`src/rtl/hazard_scoreboard.sv`:
```
// hazard_scoreboard: hazard and forwarding controller for the in-order pipeline.
// A DEPTH-entry shift-register scoreboard mirrors the stages after Decode
// (entry 0 = E, entry DEPTH-1 = W). Each entry records whether the instruction
// writes a register, which register, and the stage index at which its result
// becomes forwardable. Stall/flush are combinational; forward selects are
// registered as the D instruction moves into E.
// Optional feature: define HAZARD_PERF_EN to build the stall/redirect counters;
// otherwise both counter ports are tied to zero.
module hazard_scoreboard #(
    parameter int REG_AW   = 5,
    parameter int DEPTH    = 3,
    parameter int ALU_RDY  = 1,
    parameter int LOAD_RDY = 2,
    parameter int FW       = $clog2(DEPTH + 1)
) (
    input  logic              clk,
    input  logic              rst,
    input  logic              d_valid_i,
    input  logic [REG_AW-1:0] rs1_d_i,
    input  logic [REG_AW-1:0] rs2_d_i,
    input  logic [REG_AW-1:0] rd_d_i,
    input  logic              regwrite_d_i,
    input  logic              load_d_i,
    input  logic              redirect_e_i,
    input  logic              hold_i,
    output logic              stall_f_o,
    output logic              stall_d_o,
    output logic              flush_d_o,
    output logic              flush_e_o,
    output logic [FW-1:0]     fwd_a_e_o,
    output logic [FW-1:0]     fwd_b_e_o,
    output logic [31:0]       stall_cnt_o,
    output logic [31:0]       flush_cnt_o
);

    localparam logic [FW-1:0] ALU_RDY_V  = FW'(ALU_RDY);
    localparam logic [FW-1:0] LOAD_RDY_V = FW'(LOAD_RDY);

    // Scoreboard contents, one entry per tracked stage.
    logic [DEPTH-1:0]  valid_reg;
    logic [REG_AW-1:0] rd_reg  [DEPTH];
    logic [FW-1:0]     rdy_reg [DEPTH];

    // Per-entry match and "result not yet forwardable" flags for both sources.
    logic [DEPTH-1:0]  hit1;
    logic [DEPTH-1:0]  hit2;
    logic [DEPTH-1:0]  early;

    logic              haz1;
    logic              haz2;
    logic [FW-1:0]     sel1;
    logic [FW-1:0]     sel2;
    logic              stall;
    logic              advance;

    // Forward select for a producer sitting in entry i when the consumer
    // reaches E: it will then be one stage further on. The last stage is
    // covered by register-file write-through, so it selects the register file.
    function automatic logic [FW-1:0] stage_sel(input int i);
        if (i + 1 <= DEPTH - 1) begin
            return FW'(i + 1);
        end
        return '0;
    endfunction

    generate
        for (genvar gi = 0; gi < DEPTH; gi++) begin : g_match
            assign hit1[gi]  = valid_reg[gi] && (rd_reg[gi] == rs1_d_i) && (rs1_d_i != '0);
            assign hit2[gi]  = valid_reg[gi] && (rd_reg[gi] == rs2_d_i) && (rs2_d_i != '0);
            // Producer one stage ahead of its ready point still cannot forward.
            assign early[gi] = (FW'(gi + 1) < rdy_reg[gi]);
        end
    endgenerate

    // Youngest matching writer (lowest index) decides hazard and forward select.
    always_comb begin
        haz1 = 1'b0;
        haz2 = 1'b0;
        sel1 = '0;
        sel2 = '0;
        for (int i = DEPTH - 1; i >= 0; i--) begin
            if (hit1[i]) begin
                haz1 = early[i];
                sel1 = stage_sel(i);
            end
            if (hit2[i]) begin
                haz2 = early[i];
                sel2 = stage_sel(i);
            end
        end
    end

    assign stall   = d_valid_i && (haz1 || haz2);
    assign advance = d_valid_i && !stall && !redirect_e_i;

    // Pipeline control outputs with hold > redirect > stall priority.
    always_comb begin
        stall_f_o = 1'b0;
        stall_d_o = 1'b0;
        flush_d_o = 1'b0;
        flush_e_o = 1'b0;
        if (hold_i) begin
            stall_f_o = 1'b1;
            stall_d_o = 1'b1;
        end else if (redirect_e_i) begin
            flush_d_o = 1'b1;
            flush_e_o = 1'b1;
        end else if (stall) begin
            stall_f_o = 1'b1;
            stall_d_o = 1'b1;
            flush_e_o = 1'b1;
        end
    end

    // Scoreboard shift: entry 0 takes the advancing D instruction or a bubble.
    always_ff @(posedge clk or negedge rst) begin
        if (!rst) begin
            valid_reg <= '0;
            for (int i = 0; i < DEPTH; i++) begin
                rd_reg[i]  <= '0;
                rdy_reg[i] <= '0;
            end
        end else if (!hold_i) begin
            valid_reg[0] <= advance && regwrite_d_i && (rd_d_i != '0);
            rd_reg[0]    <= rd_d_i;
            rdy_reg[0]   <= load_d_i ? LOAD_RDY_V : ALU_RDY_V;
            for (int i = 1; i < DEPTH; i++) begin
                valid_reg[i] <= valid_reg[i-1];
                rd_reg[i]    <= rd_reg[i-1];
                rdy_reg[i]   <= rdy_reg[i-1];
            end
        end
    end

    // Forward selects follow the instruction into E; bubbles select the register file.
    always_ff @(posedge clk or negedge rst) begin
        if (!rst) begin
            fwd_a_e_o <= '0;
            fwd_b_e_o <= '0;
        end else if (!hold_i) begin
            fwd_a_e_o <= advance ? sel1 : '0;
            fwd_b_e_o <= advance ? sel2 : '0;
        end
    end

`ifdef HAZARD_PERF_EN
    logic [31:0] stall_cnt_reg;
    logic [31:0] flush_cnt_reg;

    // Saturating counts of recorded stall cycles and accepted redirects.
    always_ff @(posedge clk or negedge rst) begin
        if (!rst) begin
            stall_cnt_reg <= '0;
            flush_cnt_reg <= '0;
        end else if (!hold_i) begin
            if (stall && !redirect_e_i && (stall_cnt_reg != 32'hFFFF_FFFF)) begin
                stall_cnt_reg <= stall_cnt_reg + 32'd1;
            end
            if (redirect_e_i && (flush_cnt_reg != 32'hFFFF_FFFF)) begin
                flush_cnt_reg <= flush_cnt_reg + 32'd1;
            end
        end
    end

    assign stall_cnt_o = stall_cnt_reg;
    assign flush_cnt_o = flush_cnt_reg;
`else
    assign stall_cnt_o = 32'd0;
    assign flush_cnt_o = 32'd0;
`endif

endmodule

```
`config.mk`:
```
export PLATFORM = asap7
export DESIGN_NAME = hazard_scoreboard
export DESIGN_NICKNAME = d
export VERILOG_FILES = /design/src/rtl/hazard_scoreboard.sv
export SDC_FILE = /design/constraint.sdc
export NUM_CORES = 1
export LEC_CHECK = 0
export ABC_AREA = 1
export BUFFER_PORTS_ARGS = -buffer_cell BUFx2_ASAP7_75t_R
export CAP_MARGIN = 40
export CORE_MARGIN = 1.5
export CORE_UTILIZATION = 53
export CORNER = WC
export DETAILED_ROUTE_END_ITERATION = 8
export PLACE_DENSITY_LB_ADDON = 0.1
export SLEW_MARGIN = 20
export SYNTH_ARGS = -nofsm -noshare
export SYNTH_HDL_FRONTEND = slang
export SYNTH_SLANG_ARGS = --single-unit
```
`constraint.sdc`:
```
# times in ps, capacitances in fF
create_clock -name clk -period 865 [get_ports clk]
set_clock_uncertainty 5 [all_clocks]
set_input_delay 129.75 -clock clk [delete_from_list [all_inputs] [get_ports clk]]
set_output_delay 129.75 -clock clk [all_outputs]
set_load 1 [all_outputs]
```
==> run summary, run 1 <==
outcome: complete, no violations
pin count of the biggest net entering global routing: 22
HPWL Detailed: 431.5 µm
DRC viols: 0
overall routing resource usage: 5.967%
Nets: 297
drt total wl: 501 µm
Skew-Pair Late Insertion Delay: 69 ps
Worst VDD drop: 0.5003 mV
Ports: 94
total placed cells including tap cells: 322
CP max FO: 4
RD Place Congestion: 0.5199
fraction of layout cells with a size suffix above 1: 26.64%
Detailed Route Iter0 Violations: 24
maximum buffer depth of the clock tree: 2
wire length per cell: 1.537 µm
P&R area growth vs syn: 8.362%
pre-CTS worst setup slack: 308.6 ps
TritonCTS clock tree: done
setup tns final: 0 ps
hold slack: 64.67 ps
min Tclk post-route: 613.6 ps
fmax: 1.630 GHz
Hold Path Class: in2async
max-cap violations: 0
critical path endpoint category: output port
Post-CTS Resized: 0
Yosys top cell area share: 27.35%
Die Span Y: 10.23 µm
# Post-CTS Setup Buffers: 0
WP buf/inv: 2
Seq. cell area: 7.582 µm²
Inserted Diodes: 0
drt pass-1 iters: 3
Row Count: 26
final slew viol count: 0
multi-input logic area: 13.73 µm²
vias per cell: 5.003
Largest register FFs: 10
# H-tree levels: 1
CP dominant cell by count: OAI21x1
worst-margin pin slew: 161.0 ps
critical path's slowest cell: DFFASRHQNx1
Final Cycle Share: 70.94%
Top Family by Delay on Critical Path: flip-flops
Worst setup SP type: flop
die area: 104.7 µm²
largest family of logic cells by synthesized area: simple AND/OR/NAND/NOR gates
most frequent cells in the layout: TIELOx1, BUFx2, NOR2x1, DFFASRHQNx1, TIEHIx1
clock root buffer: BUFx2
hold buffer count at CTS: 0
Power Dens Cells: 1713 nW/µm²
fillers: 328
global-route wire length before repair: 778 µm
worst path required time: 730 ps
area share of fa/ha/maj cells after synthesis: 0%
# setup viols final: 0
Initial Util: 54.97%
synthesized area: 27.72 µm²
xor/xnor share of the synthesized area: 8.995%
Relative slew margins: 49.70%
Leak: 0.2520 µW
simple-gate share of the synthesized area: 28.46%
width of the die: 10.23 µm
critical-path cell list: XOR2x2 -> AND2x4 -> NAND2x2 -> NOR3x1 -> INVx1 -> OAI21x1 -> OAI21x1 -> OAI21x1 -> BUFx2
FF+latch count, synth: 20
Worst EP arrival: 479 ps
RSZ-0062 raised after global routing: no
largest area contributor in the synthesized netlist: DFFASRHQNx1
Sinks on Clock Net: 20
Syn Inst Count: 228
fin cells: 326
Reg clk slew, reported paths: 54 ps
core region area: 50.42 µm²
total number of vias: 1631
top post-synthesis cells by area: DFFASRHQNx1, BUFx2, NOR2x1
final hold viol count: 0
synthesized area per cell: 0.1216 µm²
worst setup margin: 251.4 ps
Remaining Overflow, GRT: 0
vias in the first global route: 1649
Unique masters post-synth: 30
CP Class: reg2out
compound-gate portion of the synthesized area: 12.10%
commonest non-fill, non-tap cell in the layout: TIELOx1
Ys Warns: 1
CTS Buf Count: 3
Final ANT Viol Nets: 0
Crit path largest cell delay: 138 ps
sequential share of the synthesized area: 27.35%
PortBufs: 29
final cells by class:
| class | instances | share of cell area (%) |
|---|---|---|
| clock buffers | 4 | 1.311 |
| inverters | 19 | 3.155 |
| multi-input cells | 117 | 45.73 |
| flip-flops and latches | 20 | 25.24 |
| well taps | 52 | 5.049 |
| tie cells | 84 | 12.23 |
| repair buffers | 30 | 7.282 |
metrics by stage:
step                utilization [%]  power, µW  instance area [µm²]
floorplan                         -      39.84                31.30
global placement              58.79      39.30                29.64
detailed placement            58.79      39.40                29.64
CTS                           59.57      51.78                30.03
global route                  59.57      53.84                30.03
finish                        59.57      51.44                30.03
report_power, final:
part	total [µW]	switching (µW)	leakage, µW	internal (µW)
Sequential	20.2	2.43	0.0455	17.8
Clock	12.4	6.58	0.00613	5.83
Combinational	18.8	10.7	0.200	7.86
path summary, 6_finish.rpt:
| path | startpoint | end | depth (start not counted) | slack, ps |
|---|---|---|---|---|
| worst max-delay path | rd_reg[12] | stall_d_o | 9 | 251 |
| worst min-delay path | rst | rd_reg[8] | 1 | 65 |
| worst max register to register | rd_reg[12] | fwd_b_e_o[0] | 7 | 454 |
| worst min register to register | fwd_a_e_o[1] | fwd_a_e_o[1] | 3 | 93 |
| max in group asynchronous | rst | rdy_reg[3] | 1 | 751 |
| min in group clk | rd_d_i[0] | rd_reg[10] | 2 | 77 |
per-layer routing:
layer	up-vias	track usage [%]	wire length, µm
M7	-	0	0
M6	0	0	0
M5	0	3.919	54
M4	54	2.627	55
M3	117	10.61	214
M2	826	12.42	178
M1	634	-	-
synth_stat cells, drive strengths merged:
cell	instances
OR2	1
XNOR2	13
NOR2	29
AOI21	9
NAND2	17
NAND3	4
DFFASRHQN	20
INV	19
OR5	1
NOR3	5
OAI21	13
OR3	1
TIEHI	1
AND2	12
OR4	1
AO21	9
XOR2	2
BUF	70
TIELO	1
kinds of logic (layout without fill, tap and decap cells):
logic type | Yosys count | in the layout
buf+inv | 89 | 53
simple gates | 71 | 71
compound gates | 31 | 31
flops | 20 | 20
xor+xnor | 15 | 15
other cells | 2 | 84
Power figures use the tool's default switching activity.
==> run 2: changes to the inputs <==
ABC_AREA = 0   (was 1)
CORE_UTILIZATION = 47   (was 53)
clock period = 630 ps   (was 865 ps; I/O delays follow)
==> run 2 against run 1 <==
  * Combinational power grew 13%
  * Final area down 13%
  * Cell count fell by 8.6%
  * Synthesized cell count down 13%
==> run summary, run 2 <==
fraction of layout cells with a size suffix above 1: 31.05%
outcome: complete, no violations
Reg clk slew, reported paths: 60 ps
Sinks on Clock Net: 20
Ys Warns: 1
Syn Inst Count: 198
Initial Util: 49.57%
synthesized area: 23.49 µm²
drt total wl: 496 µm
Sw Share: 36.23%
FF+latch count, synth: 20
Unique masters post-synth: 31
NetSw: 22.85 µW
sequential share of the synthesized area: 32.28%
sequential share of power: 43.9%
CP max FO: 3
Power Dens Cells: 2402 nW/µm²
pre-CTS worst setup slack: 78.44 ps
overall routing resource usage: 5.989%
commonest non-fill, non-tap cell in the layout: TIELOx1
worst setup margin: 17.43 ps
core region area: 47.39 µm²
width of the die: 10.07 µm
Skew-Pair Late Insertion Delay: 69 ps
fin cells: 298
Detailed Route Iter0 Violations: 40
PortBufs: 29
Final ANT Viol Nets: 0
Leak: 0.2158 µW
Yosys top cell area share: 32.28%
die area: 101.4 µm²
top post-synthesis cells by area: DFFASRHQNx1, BUFx2, XNOR2x2
vias per cell: 5.268
synthesized area per cell: 0.1186 µm²
total number of vias: 1570
Final Cycle Share: 97.23%
largest area contributor in the synthesized netlist: DFFASRHQNx1
hold slack: 25.83 ps
Worst EP arrival: 513 ps
most frequent cells after synthesis: BUFx2, DFFASRHQNx1, INVx1
CP Class: reg2out
Row Count: 25
count leader, synth: BUFx2
pin count of the biggest net entering global routing: 29
HPWL Detailed: 419 µm
P&R area growth vs syn: 11.80%
fmax: 1.632 GHz
Worst setup SP type: flop
vias in the first global route: 1572
final slew viol count: 0
DRC viols: 0
Ports: 94
worst path required time: 531 ps
Relative slew margins: 46.73%
Inserted Diodes: 0
dpl cell area: 25.43 µm²
ys flop type: DFFASRHQNx1
# H-tree levels: 1
CTS Buf Count: 3
Remaining Overflow, GRT: 0
TritonCTS clock tree: done
Nets: 271
clock root buffer: BUFx2
Worst VDD drop: 0.5613 mV
maximum buffer depth of the clock tree: 2
global-route wire length before repair: 767 µm
critical path endpoint category: output port
RD Place Congestion: 0.5095
final hold viol count: 0
Int Pwr: 40.00 µW
max-cap violations: 0
final instance area: 26.26 µm²
Register-to-Register Path Depth: 7
wire length per cell: 1.664 µm
most frequent cells in the layout: TIELOx1, BUFx2, DFFASRHQNx1, TIEHIx1, INVx1
Synth async-reset ratio: 100.0%
Die Span Y: 10.07 µm
setup tns final: 0 ps
Clk pwr share: 22.4%
Hold Path Class: in2async
Largest register FFs: 10
total placed cells including tap cells: 288
hold buffer count at CTS: 0
Comb pwr share: 33.7%
drt pass-1 iters: 2
# setup viols final: 0
min Tclk post-route: 612.6 ps
worst-margin pin slew: 170.5 ps
[run 2: cell types whose count changed in the layout (fill, tap and decap cells not counted), moves of 4 or more]
cell	delta
OAI21x1	-11
NOR2x2	-4
NAND2x2	-5
AOI21x1	-5
NOR2x1	-21
NOR3x1	-4
OA21x2	+9
[run 2: cell families after synthesis]
kind of cell           count (synthesis)  share of synthesized area (%)
other                                  2                         0.3724
buffers and inverters                 90                          25.88
AO/OA/AOI/OAI                         31                          13.97
XOR/XNOR                              16                          11.17
AND/OR/NAND/NOR                       39                          16.33
flip-flops                            20                          32.28
[run 2: metal layers]
layer / GRT usage (%) / wire length [µm] / up-vias
M7: 0 / 0 / -
M5: 3.420 / 53 / 0
M6: 0 / 0 / 0
M3: 10.96 / 212 / 135
M1: - / - / 586
M2: 12.21 / 181 / 788
M4: 2.901 / 49 / 61
[run 2: timing repair]
item,4_1_cts,5_1_grt
gates resized for setup,0,3
endpoints found under the setup margin,0,3
setup buffers,0,6
[run 2: worst paths after layout]
kind	startpoint	endpoint	slack (ps)
max	rd_reg[7]	stall_d_o	17
min	rst	fwd_b_e_o[1]	26
max reg2reg	rd_reg[11]	fwd_a_e_o[0]	157
min reg2reg	fwd_b_e_o[1]	fwd_b_e_o[1]	76
max in group asynchronous	rst	rd_reg[13]	553
min in group clk	rd_d_i[0]	rd_reg[10]	40
[run 2: through the flow]
stage | util [%] | power [µW]
2_1_floorplan | - | 49.11
5_1_grt | 55.42 | 65.88
4_1_cts | 54.28 | 62.27
3_5_place_dp | 53.66 | 48.60
3_3_place_gp | 53.66 | 48.65
6_report | 55.42 | 63.06
[run 2: final cells by class]
| cell class | count | area (µm²) |
|---|---|---|
| Clock inverter | 1 | 0.07290 |
| Tie cell | 84 | 3.674 |
| Fill cell | 295 | 21.13 |
| Multi-Input combinational cell | 86 | 9.798 |
| Clock buffer | 3 | 0.2187 |
| Inverter | 18 | 0.7873 |
| Tap cell | 50 | 1.458 |
| Sequential cell | 20 | 7.582 |
| Timing Repair Buffer | 36 | 2.668 |
[run 2: worst max-delay path, stage by stage, from the launching register on]
cell and delay [ps]:
DFFASRHQNx1 114, XNOR2x2 65, OR4x1 58, OR5x1 89, AO21x2 51, AOI22x1 27
BUFx3 38
[run 2: power by group through the flow]
| stage | Combinational [µW] | Clock, µW | Sequential (µW) |
|---|---|---|---|
| final | 21.3 | 14.1 | 27.7 |
| after global routing | 22.8 | 15.1 | 28.0 |
| after CTS | 20.2 | 14.3 | 27.8 |
| after detailed placement | 20.1 | 0 | 28.5 |
| after global placement | 20.1 | 0 | 28.5 |
| after floorplan | 21.1 | 0 | 28.0 |
==> run 3: changes to the inputs <==
PLACE_DENSITY = 0.84   (was default)
PLACE_DENSITY_LB_ADDON = default   (was 0.1)
==> run 3 against run 2 <==
  * Critical path depth grew 1
  * Global-route usage shrank 0.082 points
  * Fmax shrank 0.29%
  * Sequential power is essentially flat
  * Cell count shrank 0.67%
  * Hold slack gained 2.6 ps
  * Sequential share of layout area is essentially flat
  * Clock power grew 19%
  * Flip-flop and latch count is the same
  * Non-clock buffer count shrank 2
  * Final area shrank 0.17%
  * Die area is the same
==> run summary, run 3 (synthesized netlist as in run 2, its figures left out) <==
outcome: complete, no violations
critical path endpoint category: output port
width of the die: 10.07 µm
most frequent cells in the layout: TIELOx1, BUFx2, DFFASRHQNx1, TIEHIx1, INVx1
Largest register FFs: 10
total number of vias: 1574
fillers: 289
reg2reg setup slack: 158 ps
pin count of the biggest net entering global routing: 29
Worst VDD drop: 0.6138 mV
HPWL Detailed: 430 µm
Inserted Diodes: 0
Power, Total: 65.63 µW
Relative slew margins: 49.10%
fin cells: 296
drt pass-1 iters: 4
Ports: 94
Initial Util: 49.57%
Remaining Overflow, GRT: 0
fraction of layout cells with a size suffix above 1: 30.49%
wire length per cell: 1.679 µm
setup tns final: 0 ps
CP max FO: 4
Final Cycle Share: 97.52%
maximum buffer depth of the clock tree: 2
hold buffer count at CTS: 0
CTS Buf Count: 3
min Tclk post-route: 614.4 ps
RD Place Congestion: 0.5008
core region area: 47.39 µm²
Reg clk slew, reported paths: 54 ps
final hold viol count: 0
Most Crowded Layer GR: M3
TritonCTS clock tree: done
grt M2 use: 10.68%
Leak: 0.2151 µW
M3 global-route usage: 11.05%
Die Span Y: 10.07 µm
Worst EP arrival: 515 ps
Final ANT Viol Nets: 0
Detailed Route Iter0 Violations: 40
clock root buffer: BUFx2
fmax: 1.628 GHz
Row Count: 25
Worst setup SP type: flop
# H-tree levels: 1
Power Dens Cells: 2504 nW/µm²
Skew-Pair Late Insertion Delay: 69 ps
reg-to-reg endpoint: fwd_a_e_o[1]
global-route wire length before repair: 754 µm
Register-to-Register Path Depth: 5
PortBufs: 29
overall routing resource usage: 5.907%
commonest non-fill, non-tap cell in the layout: TIELOx1
vias per cell: 5.318
M4 GRT Util: 3.828%
total placed cells including tap cells: 289
CP Class: reg2out
vias in the first global route: 1555
die area: 101.4 µm²
final slew viol count: 0
drt total wl: 497 µm
RSZ-0062 raised after global routing: yes
max-cap violations: 0
worst-margin pin slew: 162.9 ps
Sinks on Clock Net: 20
Nets: 269
# setup viols final: 0
r2r startpoint: rd_reg[7]
worst path required time: 531 ps
DRC viols: 0
Hold Path Class: in2async
P&R area growth vs syn: 11.61%
## run 3: what timing repair did
| action | 4_1_cts | 5_1_grt |
|---|---|---|
| resized for setup | 0 | 4 |
| setup buffers | 0 | 3 |
| setup endpoints to repair | 0 | 3 |
## run 3: worst max-delay path by stage
| stage | from | slack (ps) | depth (start not counted) | end |
|---|---|---|---|---|
| floorplan | rd_reg[9] | 121 | 6 | stall_f_o |
| global placement | rs1_d_i[1] | 86 | 8 | stall_f_o |
| detailed placement | rs1_d_i[1] | 80 | 8 | stall_f_o |
| CTS | rd_reg[11] | 1 | 7 | stall_f_o |
| global route | rd_reg[14] | -5 | 7 | stall_d_o |
| finish | rd_reg[11] | 16 | 7 | flush_e_o |
## run 3: critical path, stage by stage (launching register included)
cell and delay [ps]:
DFFASRHQNx1 124, XNOR2x1 43, OR4x1 61, OR4x2 83, AOI21x1 37, OR2x2 42, OA21x2 30, BUFx3 25
## run 3: report_power, final
part           internal, µW  leakage (µW)  switching, µW
sequential             24.8        0.0463           2.99
combinational          10.7         0.163           10.2
clock                  8.00       0.00613           8.78
total                  43.4         0.215           22.0
## run 3: per-layer routing
layer	share of wire [%]	wire [µm]	vias to the layer above
M1	-	-	583
M2	33	162	792
M3	45	225	146
M4	12	62	53
M5	9.3	46	0
M6	0	0	0
M7	0	0	-
## run 3: per-stage QoR
stage               setup slack, ps  instance area [µm²]  hold WS [ps]  utilization (%)
global route                 -4.889                26.21         28.04            55.32
detailed placement            80.16                25.50         77.54            53.82
finish                        15.65                26.21         28.38            55.32
floorplan                     120.6                27.08         61.25                -
CTS                           1.371                25.89         29.18            54.65
global placement              85.62                25.50         76.44            53.82
## run 3: layout make-up
| cell class | count | area [µm²] | share of cell area [%] |
|---|---|---|---|
| Multi-Input combinational cell | 86 | 9.798 | 37.37 |
| Sequential cell | 20 | 7.582 | 28.92 |
| Tie cell | 84 | 3.674 | 14.02 |
| Timing Repair Buffer | 34 | 2.522 | 9.622 |
| Tap cell | 50 | 1.458 | 5.562 |
| Inverter | 18 | 0.7873 | 3.003 |
| Clock buffer | 4 | 0.3937 | 1.502 |
